--- config.mk ---
export PLATFORM = asap7
export DESIGN_NAME = uart_boot_loader
export DESIGN_NICKNAME = d
export VERILOG_FILES = /design/src/rtl/uart_boot_loader_pkg.sv /design/src/rtl/uart_boot_loader_rx.sv /design/src/rtl/uart_boot_loader.sv
export SDC_FILE = /design/constraint.sdc
export NUM_CORES = 1
export LEC_CHECK = 0
export ABC_AREA = 1
export BUFFER_PORTS_ARGS = -buffer_cell BUFx4_ASAP7_75t_R
export CAP_MARGIN = 30
export CORE_MARGIN = 2.5
export CORE_UTILIZATION = 65
export CORNER = BC
export CTS_CLUSTER_SIZE = 16
export DETAILED_ROUTE_END_ITERATION = 10
export HOLD_SLACK_MARGIN = 10.0
export MAX_ROUTING_LAYER = M5
export PLACE_DENSITY = 0.94
export SKIP_CTS_REPAIR_TIMING = 1
export SLEW_MARGIN = 10
export SYNTH_ARGS = -nofsm -noshare
export SYNTH_HDL_FRONTEND = slang
export SYNTH_SLANG_ARGS = --single-unit
--- constraint.sdc ---
# times in ps, capacitances in fF
create_clock -name clk -period 760 [get_ports clk]
set_clock_uncertainty 20 [all_clocks]
set_input_delay 190 -clock clk [delete_from_list [all_inputs] [get_ports clk]]
set_output_delay 190 -clock clk [all_outputs]
set_load 10 [all_outputs]
--- src/rtl/uart_boot_loader_pkg.sv ---
// boot_pkg: shared state encodings and baud-rate helper for the UART boot loader.
package boot_pkg;
   typedef enum logic [2:0] {HDR, DATA, CSUM, DONE, ERR} loader_state_t;
   typedef enum logic [1:0] {IDLE, START, BITS, STOP} rx_state_t;

   function automatic int clks_per_bit(input int clk_freq, input int baud);
      return clk_freq / baud;
   endfunction
endpackage

--- src/rtl/uart_boot_loader_rx.sv ---
// uart_rx: 8N1 receiver with 2-FF synchronizer, glitch-rejecting start detect and centre sampling.
module uart_rx
   import boot_pkg::*;
#(
   parameter int CLKS_PER_BIT = 16
) (
   input  logic       clk,
   input  logic       rst,
   input  logic       i_rx,
   output logic       o_valid,
   output logic [7:0] o_data,
   output logic       o_ferr
);
   localparam int CW = $clog2(CLKS_PER_BIT) + 1;
   rx_state_t      r_state, w_state_nxt;
   logic [1:0]     r_sync;
   logic           r_prev;
   logic [CW-1:0]  r_cnt;
   logic [2:0]     r_bit;
   logic           w_rx, w_half, w_full;

   assign w_rx   = r_sync[1];
   assign w_half = r_cnt == CW'(CLKS_PER_BIT / 2 - 1);
   assign w_full = r_cnt == CW'(CLKS_PER_BIT - 1);

   always_comb begin
      w_state_nxt = r_state;
      case (r_state)
         IDLE:    w_state_nxt = (r_prev && !w_rx) ? START : IDLE;
         START:   w_state_nxt = !w_half ? START : w_rx ? IDLE : BITS;
         BITS:    w_state_nxt = (w_full && r_bit == 3'd7) ? STOP : BITS;
         STOP:    w_state_nxt = w_full ? IDLE : STOP;
         default: w_state_nxt = IDLE;
      endcase
   end

   always_ff @(posedge clk) begin
      if (!rst) begin
         r_state <= IDLE;
         r_sync  <= 2'b11;
         r_prev  <= 1'b1;
         r_cnt   <= '0;
         r_bit   <= '0;
         o_valid <= 1'b0;
         o_data  <= '0;
         o_ferr  <= 1'b0;
      end else begin
         r_state <= w_state_nxt;
         r_sync  <= {r_sync[0], i_rx};
         r_prev  <= w_rx;
         // timer restarts on every state change and at each data-bit centre
         r_cnt   <= (r_state == IDLE || w_state_nxt != r_state || (r_state == BITS && w_full)) ? '0 : r_cnt + 1'b1;
         if (r_state == BITS && w_full) begin
            o_data <= {w_rx, o_data[7:1]};
            r_bit  <= r_bit + 3'd1;
         end
         o_valid <= r_state == STOP && w_full;
         if (r_state == STOP && w_full) o_ferr <= !w_rx;
      end
   end
endmodule

--- src/rtl/uart_boot_loader.sv ---
// uart_boot_loader: receives a checksummed program image over UART, writes it to imem,
// and releases the core reset only once the whole image has been accepted.
module uart_boot_loader
   import boot_pkg::*;
#(
   parameter int CLK_FREQ   = 100000000,
   parameter int BAUD       = 115200,
   parameter int IMEM_WORDS = 1024,
   parameter int ADDR_W     = 10
) (
   input  logic              clk,
   input  logic              rst,
   input  logic              uart_rx,
   output logic              imem_we,
   output logic [ADDR_W-1:0] imem_addr,
   output logic [31:0]       imem_wdata,
   output logic              core_rst,
   output logic              load_done,
   output logic              load_error
);
   localparam int CPB = clks_per_bit(CLK_FREQ, BAUD);
   loader_state_t   r_state, w_state_nxt;
   logic [1:0]      r_byte_cnt;
   logic [7:0]      r_csum;
   logic [31:0]     r_n, r_word, w_n_nxt, w_word_nxt;
   logic [ADDR_W:0] r_word_idx;
   logic            r_we;
   logic            w_rx_valid, w_rx_ferr, w_acc, w_word_last;
   logic [7:0]      w_rx_data;

   uart_rx #(.CLKS_PER_BIT(CPB)) u_rx (
      .clk     (clk),
      .rst     (rst),
      .i_rx    (uart_rx),
      .o_valid (w_rx_valid),
      .o_data  (w_rx_data),
      .o_ferr  (w_rx_ferr)
   );

   assign imem_we    = r_we;
   assign core_rst   = r_state != DONE;
   assign load_done  = r_state == DONE;
   assign load_error = r_state == ERR;

   always_comb begin
      w_n_nxt     = {w_rx_data, r_n[31:8]};
      w_word_nxt  = {w_rx_data, r_word[31:8]};
      w_acc       = w_rx_valid && !w_rx_ferr && (r_state == HDR || r_state == DATA);
      w_word_last = w_acc && r_state == DATA && r_byte_cnt == 2'd3;
      w_state_nxt = r_state;
      if (w_rx_valid) begin
         case (r_state)
            HDR:     w_state_nxt = w_rx_ferr ? ERR : r_byte_cnt != 2'd3 ? HDR :
                                   w_n_nxt > 32'(IMEM_WORDS) ? ERR : w_n_nxt == '0 ? CSUM : DATA;
            DATA:    w_state_nxt = w_rx_ferr ? ERR :
                                   (w_word_last && 32'(r_word_idx) + 32'd1 == r_n) ? CSUM : DATA;
            CSUM:    w_state_nxt = (w_rx_ferr || w_rx_data != r_csum) ? ERR : DONE;
            default: w_state_nxt = r_state;
         endcase
      end
   end

   always_ff @(posedge clk) begin
      if (!rst) begin
         r_state    <= HDR;
         r_byte_cnt <= '0;
         r_csum     <= '0;
         r_n        <= '0;
         r_word     <= '0;
         r_word_idx <= '0;
         r_we       <= 1'b0;
         imem_addr  <= '0;
         imem_wdata <= '0;
      end else begin
         r_state <= w_state_nxt;
         r_we    <= w_word_last;
         if (w_acc) begin
            r_csum     <= r_csum ^ w_rx_data;
            r_byte_cnt <= r_byte_cnt + 2'd1;
         end
         if (w_acc && r_state == HDR) r_n <= w_n_nxt;
         if (w_acc && r_state == DATA) r_word <= w_word_nxt;
         if (w_word_last) begin
            imem_addr  <= r_word_idx[ADDR_W-1:0];
            imem_wdata <= w_word_nxt;
            r_word_idx <= r_word_idx + 1'b1;
         end
      end
   end
endmodule
==> impl_summary.log, run 1 <==
[metrics] outcome: finished, final reports clean
[metrics] Vias: 6829
[metrics] number of global-route vias before repair: 6450
[metrics] peak fanout along the critical path: 125
[metrics] Clk Tree Root Cell: BUFx4_ASAP7_75t_R
[metrics] Pwr per Cell Area: 5940 mW/mm^2
[metrics] WL M4: 174 um
[metrics] Design Area, Final: 115 um^2
[metrics] average via count per standard cell: 7.14
[metrics] initial core utilization: 67.9%
[metrics] number of antenna cells inserted: 0
[metrics] Crit path arrival time: 483 ps
[metrics] count of cells along the worst register-to-register path: 7
[metrics] clock tree from TritonCTS: done
[metrics] area enclosed by the die boundary: 310 um^2
[metrics] number of top-level pins: 49
[metrics] clock net sink count: 152
[metrics] detailed placer's ending HPWL: 1240 um
[metrics] number of maximum-capacitance constraint violations: 0
[metrics] maximum clock rate: 2240 MHz
[metrics] final clock period utilization by the worst path: 58.8%
[metrics] internal cell power: 553 uW
[metrics] Overall Power: 683 uW
[metrics] Crit Reg-Reg Startpoint: r_state[2]
[metrics] worst min-delay path startpoint: u_rx.r_sync[0]
[metrics] height of the chip: 17.6 um
[metrics] net count reported at finish: 856
[metrics] Gate power share: 1.6%
[metrics] Post-Syn Area: 103 um^2
[metrics] number of H-tree levels: 4
[metrics] GR Util M4: 3.05%
[metrics] final routed wire length divided by cell count: 1.97 um
[metrics] Critical Path Source Type: input pin
[metrics] number of fillers in the final layout: 641
[metrics] clock group share of total power: 54.1%
[metrics] clk buf depth: 2
[metrics] RSZ-0062 raised after global routing: false
[metrics] Max-Slew Margin vs Limit: 33.4%
[metrics] M2 global-route usage: 15.1%
[metrics] TNS Setup: 0 ps
[metrics] switching part of the total: 19.0%
[metrics] mean post-synth cell area: 0.125 um^2
[metrics] M3 wirelength from detailed routing: 1020 um
[metrics] Net Sw Power: 130 uW
[metrics] r2r setup slk: 337 ps
[metrics] sequential element share of the synthesized area: 42.9%
[metrics] worst ir drop on vdd: 1.96 mV
[metrics] layer with the highest usage after global routing: M3
[metrics] grt ovf: 0
[metrics] All-Layer GR Usage: 9.79%
[metrics] worst hold-check path type: reg2reg
[metrics] endpoint kind of the worst setup timing path: flip-flop
[metrics] final WL: 1890 um
[metrics] worst hold path cell count: 1
[metrics] sequential cell area in the final layout: 44.3 um^2
[metrics] buffers added on ports: 48
[metrics] fraction of M3 tracks used by global routing: 16.5%
[metrics] routability-driven placement congestion ratio: 0.582
[metrics] final count of pins violating max slew: 0
[metrics] Critical R2R Capture: imem_addr[0]
[metrics] die outline width: 17.6 um
[metrics] most common library cell in the layout ignoring fill and taps: DFFHQNx1_ASAP7_75t_R
[metrics] site row count: 45
[metrics] Syn. warnings: 1
[metrics] Reg power frac: 44.3%
[metrics] transition at the pin with the smallest max-transition slack: 213 ps
[metrics] area added between synthesis and finish: 11.3%
[metrics] DRC Markers: 0
[metrics] wire length of the first global-routing pass: 3070 um
[metrics] WL M2: 657 um
[metrics] count of unique library cells instantiated by Yosys: 28
[metrics] Setup-failing EPs final: 0
[metrics] synthesized net count: 828
[metrics] flops & latches, synth: 152
[metrics] area of the placeable core: 152 um^2
[metrics] Post-Place Cells: 924
[metrics] placed cell area: 108 um^2
[metrics] top library cells by usage in the layout, fill and taps aside: DFFHQNx1_ASAP7_75t_R (152), INVx1_ASAP7_75t_R (151), OA21x2_ASAP7_75t_R (98), NAND2x1_ASAP7_75t_R (87), NOR2x1_ASAP7_75t_R (61)
[metrics] Endpoint, Worst Hold: u_rx.r_sync[1]
[metrics] iteration count of the initial detailed-routing pass: 4
[metrics] Finished Layout Cells: 956
[metrics] Inserted Clock Buffers: 17
[metrics] Syn Inst Count: 825
[metrics] Worst-path clk slew: 12 ps
[metrics] number of nets still failing antenna checks after routing: 0
[metrics] Hold Vio Cnt, Final: 0
[metrics] Leak Pwr: 80.1 nW
[metrics] number of DRC violations after detailed-routing iteration 0: 194
[metrics] maximum number of pins on one net before global-route repair: 126
[metrics] fraction of layout cells with a size suffix above 1: 32.4%
[metrics] multi-input combinational cell area: 49.6 um^2
[metrics] post-route worst hold slack: 11.1 ps
[metrics] time the final worst path needs with I/O delays and setup: 447 ps
[metrics] WS Path Type: in2reg
[metrics] CP required: 796 ps
[metrics] clock latency at the later pin of the worst-skew pair: 63 ps
-- sequential cells by signal, indices dropped and copies added, names as in the netlist --
name and flops:
imem_we 1, u_rx.o_data 8, imem_addr 10, u_rx.r_cnt 11
imem_wdata 32, u_rx.r_sync 2, u_rx.r_bit 3, r_csum 8
r_n 32, r_byte_cnt 2, u_rx.o_valid 1, r_state 3
u_rx.r_state 2, u_rx.o_ferr 1, u_rx.r_prev 1, r_word_idx 11
r_word 24
-- critical path: stages --
cell and delay [ps]:
BUFx4_ASAP7_75t_R 48, INVx1_ASAP7_75t_R 108, NOR2x1_ASAP7_75t_R 64, AO21x1_ASAP7_75t_R 28
-- power groups by stage --
stage / sequential, mW / clock [mW] / combinational [mW]
detailed placement: 0.312 / 0 / 0.0104
floorplan: 0.312 / 0 / 0.0101
CTS: 0.303 / 0.369 / 0.0105
finish: 0.303 / 0.369 / 0.0108
global placement: 0.312 / 0 / 0.0103
global route: 0.302 / 0.378 / 0.0111
-- metrics by stage --
stage               setup slack [ps]  util, %
finish                           313     75.5
global placement                 290     71.1
CTS                              350     75.5
floorplan                        400        -
detailed placement               283     71.1
global route                     327     75.5
-- cell families (layout without fill, tap and decap cells) --
group	after synthesis	count (layout)	share of synthesized area (%)
compound gates	231	231	23.7
xor+xnor	22	22	3.41
buf+inv	192	233	9.35
flops	152	152	42.9
simple gates	228	228	20.7
-- how the worst max path moves through the flow --
stage,startpoint,to,depth (start not counted)
floorplan,r_state[0],core_rst,3
global placement,rst,imem_wdata[26],4
detailed placement,rst,imem_wdata[25],4
CTS,rst,imem_wdata[9],4
global route,rst,imem_wdata[9],4
finish,rst,imem_wdata[25],4
-- synth_stat cells --
master / number / area, um^2
AO21x1_ASAP7_75t_R: 38 / 3.32
OR5x1_ASAP7_75t_R: 3 / 0.350
AOI21x1_ASAP7_75t_R: 25 / 2.92
XNOR2x2_ASAP7_75t_R: 3 / 0.481
INVx2_ASAP7_75t_R: 1 / 0.0583
NAND3x1_ASAP7_75t_R: 8 / 1.28
NOR2x1_ASAP7_75t_R: 61 / 5.34
AND5x1_ASAP7_75t_R: 1 / 0.117
XOR2x2_ASAP7_75t_R: 19 / 3.05
OA21x2_ASAP7_75t_R: 98 / 10.0
OAI21x1_ASAP7_75t_R: 17 / 1.98
NAND2x2_ASAP7_75t_R: 2 / 0.292
NOR2x2_ASAP7_75t_R: 2 / 0.292
INVx1_ASAP7_75t_R: 151 / 6.60
BUFx3_ASAP7_75t_R: 1 / 0.0875
AO22x1_ASAP7_75t_R: 1 / 0.131
OR2x2_ASAP7_75t_R: 2 / 0.175
AND3x1_ASAP7_75t_R: 24 / 2.10
OA211x2_ASAP7_75t_R: 51 / 5.95
AND4x1_ASAP7_75t_R: 7 / 0.714
BUFx6f_ASAP7_75t_R: 1 / 0.146
BUFx2_ASAP7_75t_R: 38 / 2.77
OR4x1_ASAP7_75t_R: 6 / 0.612
DFFHQNx1_ASAP7_75t_R: 152 / 44.3
AOI211x1_ASAP7_75t_R: 1 / 0.175
AND2x2_ASAP7_75t_R: 20 / 1.75
NOR3x1_ASAP7_75t_R: 4 / 0.642
NAND2x1_ASAP7_75t_R: 88 / 7.70
-- per-layer routing --
metal	share of wire, %	vias up
M7	0	-
M6	0	0
M5	2.0	0
M4	9.2	63
M3	54	350
M2	35	3708
M1	-	2708
-- final cells by class --
class	count	area share, %
clock inverters	3	0.241
multi-input cells	481	43.1
repair buffers	49	4.34
well taps	90	2.28
clock buffers	29	5.71
inverters	152	5.79
flip-flops and latches	152	38.5
(Power assumes the default switching activity.)
==> run 2: changes to the inputs <==
--- a/config.mk
+++ b/config.mk
@@ -9,13 +9,13 @@
 export BUFFER_PORTS_ARGS = -buffer_cell BUFx4_ASAP7_75t_R
 export CAP_MARGIN = 30
 export CORE_MARGIN = 2.5
-export CORE_UTILIZATION = 65
+export CORE_UTILIZATION = 55
 export CORNER = BC
 export CTS_CLUSTER_SIZE = 16
 export DETAILED_ROUTE_END_ITERATION = 10
 export HOLD_SLACK_MARGIN = 10.0
 export MAX_ROUTING_LAYER = M5
-export PLACE_DENSITY = 0.94
+export PLACE_DENSITY = 0.86
 export SKIP_CTS_REPAIR_TIMING = 1
 export SLEW_MARGIN = 10
 export SYNTH_ARGS = -nofsm -noshare
==> constraint.sdc (replaced) <==
# times in ps, capacitances in fF
create_clock -name clk -period 410 [get_ports clk]
set_clock_uncertainty 20 [all_clocks]
set_input_delay 102.5 -clock clk [delete_from_list [all_inputs] [get_ports clk]]
set_output_delay 102.5 -clock clk [all_outputs]
set_load 10 [all_outputs]
==> impl_summary.log, run 2 (same netlist as run 1, synthesis figures left out) <==
[metrics] critical path, cell by cell: INVx1, AND3x1, INVx1, BUFx4
[metrics] area added between synthesis and finish: 11.7%
[metrics] placed cell area: 109 um^2 (+0.70%)
[metrics] outcome: finished, final reports clean
[metrics] wire length of the first global-routing pass: 2900 um (-5.3%)
[metrics] worst ir drop on vdd: 4.98 mV (+150%)
[metrics] WS Path Type: reg2out
[metrics] maximum clock rate: 3250 MHz
[metrics] registers with the most flip-flops: imem_wdata: 32 flops, r_n: 32 flops, r_word: 24 flops
[metrics] peak fanout along the critical path: 5 (-96%)
[metrics] buffers and inverters on the worst path: 3 (+1)
[metrics] area enclosed by the die boundary: 350 um^2 (+13%)
[metrics] area of the placeable core: 184 um^2 (+21%)
[metrics] number of DRC violations after detailed-routing iteration 0: 218 (+12%)
[metrics] fraction of layout cells with a size suffix above 1: 32.8% (+0.31 points)
[metrics] slowest stage cell on the critical path: DFFHQNx1_ASAP7_75t_R
[metrics] die outline width: 18.7 um (+6.2%)
[metrics] routability-driven placement congestion ratio: 0.575 (-1.2%)
[metrics] Critical Path Max Stage Delay: 52 ps (-57 ps)
[metrics] number of top-level pins: 49 (unchanged)
[metrics] net count reported at finish: 860 (+0.47%)
[metrics] transition at the pin with the smallest max-transition slack: 170 ps (-43.2 ps)
[metrics] Setup-failing EPs final: 0 (unchanged)
[metrics] pre-CTS setup slack: 122 ps (-162 ps)
[metrics] initial core utilization: 56.0% (-12 points)
[metrics] Crit path max-delay family: flip-flops
[metrics] detailed placer's ending HPWL: 1240 um (about the same)
[metrics] iteration count of the initial detailed-routing pass: 6 (+2)
[metrics] final count of pins violating max slew: 0 (unchanged)
[metrics] maximum number of pins on one net before global-route repair: 66 (-48%)
[metrics] most common library cell in the layout ignoring fill and taps: DFFHQNx1_ASAP7_75t_R
[metrics] CP required: 288 ps (-508 ps)
[metrics] Max-Slew Margin vs Limit: 46.9% (+13 points)
[metrics] internal cell power: 904 uW (+64%)
[metrics] TNS Setup: 0 ps (unchanged)
[metrics] post-route worst hold slack: 11.7 ps (+0.691 ps)
[metrics] final routed wire length divided by cell count: 1.83 um (-7.6%)
[metrics] Worst-path clk slew: 12 ps (about the same)
[metrics] final WL: 1770 um (-6.2%)
[metrics] number of maximum-capacitance constraint violations: 0 (unchanged)
[metrics] All-Layer GR Usage: 8.24% (-1.6 points)
[metrics] Gate power share: 1.7% (about the same)
[metrics] clock tree from TritonCTS: done
[metrics] CP dominant cell by count: INVx1_ASAP7_75t_R
[metrics] Hold Vio Cnt, Final: 0 (unchanged)
[metrics] average via count per standard cell: 6.76 (-5.4%)
[metrics] Critical Path Source Type: flip-flop
[metrics] clock group share of total power: 50.3% (-3.8 points)
[metrics] number of antenna cells inserted: 0 (unchanged)
[metrics] site row count: 50 (+11%)
[metrics] DRC Markers: 0 (unchanged)
[metrics] buffers added on ports: 48 (unchanged)
[metrics] Reg power frac: 48.0% (+3.7 points)
[metrics] Inserted Clock Buffers: 17 (unchanged)
[metrics] endpoint kind of the worst setup timing path: output pin
[metrics] Net Sw Power: 263 uW (+100%)
[metrics] top library cells by usage in the layout, fill and taps aside: DFFHQNx1_ASAP7_75t_R (152), INVx1_ASAP7_75t_R (151), OA21x2_ASAP7_75t_R (98), NAND2x1_ASAP7_75t_R (87), NOR2x1_ASAP7_75t_R (61)
[metrics] switching part of the total: 22.6% (+3.5 points)
[metrics] number of H-tree levels: 4 (unchanged)
[metrics] time the final worst path needs with I/O delays and setup: 308 ps
[metrics] height of the chip: 18.7 um (+6.2%)
[metrics] Vias: 6554 (-4.0%)
[metrics] Pwr per Cell Area: 10100 mW/mm^2 (+70%)
[metrics] number of global-route vias before repair: 6112 (-5.2%)
[metrics] clock latency at the later pin of the worst-skew pair: 64 ps (+2 ps)
[metrics] Design Area, Final: 115 um^2 (+0.38%)
[metrics] clk buf depth: 2 (unchanged)
[metrics] Clk Tree Root Cell: BUFx4_ASAP7_75t_R
[metrics] Crit path arrival time: 185 ps (-297 ps)
[metrics] worst hold-check path type: reg2reg
[metrics] number of nets still failing antenna checks after routing: 0 (unchanged)
[metrics] grt ovf: 0 (unchanged)
[metrics] final clock period utilization by the worst path: 75.1%
[metrics] setup ws final: 102 ps (-211 ps)
[metrics] Leak Pwr: 79.5 nW (-0.75%)
[metrics] clock net sink count: 152 (unchanged)
[metrics] RSZ-0062 raised after global routing: false
-- run 2: changes by cell type in the layout (fill, tap and decap cells not counted), sizes merged --
cell,change
BUF,-4
CKINVDC,+4
INV,+4
-- run 2: layout make-up --
| cell class | count | area (um^2) |
|---|---|---|
| fillers | 883 | 69.0 |
| multi-input cells | 481 | 49.6 |
| flip-flops and latches | 152 | 44.3 |
| inverters | 152 | 6.66 |
| repair buffers | 53 | 5.45 |
| clock buffers | 21 | 4.55 |
| well taps | 100 | 2.92 |
| clock inverters | 11 | 1.97 |
-- run 2: final timing paths --
path,startpoint,to,slack (ps),cells past startpoint
max,r_state[0],core_rst,102,4
min,u_rx.r_sync[0],u_rx.r_sync[1],12,1
max reg2reg,r_state[2],imem_wdata[31],113,6
min reg2reg,u_rx.r_sync[0],u_rx.r_sync[1],12,1
-- run 2: layer usage --
| metal | share of wire [%] | global-route usage (%) | vias to the layer above | routed length, um |
|---|---|---|---|---|
| M1 | - | - | 2715 | - |
| M2 | 39 | 13.6 | 3564 | 690 |
| M3 | 52 | 13.3 | 223 | 922 |
| M4 | 7.2 | 2.35 | 52 | 127 |
| M5 | 1.8 | 1.32 | 0 | 31 |
| M6 | 0 | - | 0 | 0 |
| M7 | 0 | - | - | 0 |
-- run 2: power by group through the flow --
stage	Combinational (mW)	Clock [mW]	Sequential, mW
4_1_cts	0.0197	0.590	0.561
3_3_place_gp	0.0195	0	0.579
2_1_floorplan	0.0188	0	0.579
6_report	0.0198	0.587	0.561
3_5_place_dp	0.0196	0	0.579
5_1_grt	0.0207	0.609	0.560
-- run 2: stage by stage --
step / total power [mW] / cells / util (%)
global route: 1.19 / 970 / 62.6
floorplan: 0.598 / 825 / -
detailed placement: 0.599 / 938 / 59.1
finish: 1.17 / 970 / 62.6
global placement: 0.598 / 938 / 59.1
CTS: 1.17 / 970 / 62.6
-- run 2: worst reg2reg max path: stages, from the launching register on --
cell and delay [ps]:
DFFHQNx1_ASAP7_75t_R 49, NAND2x1_ASAP7_75t_R 23, NOR2x1_ASAP7_75t_R 21, NAND3x2_ASAP7_75t_R 18, BUFx3_ASAP7_75t_R 47, NOR2x1_ASAP7_75t_R 91, AO21x1_ASAP7_75t_R 28
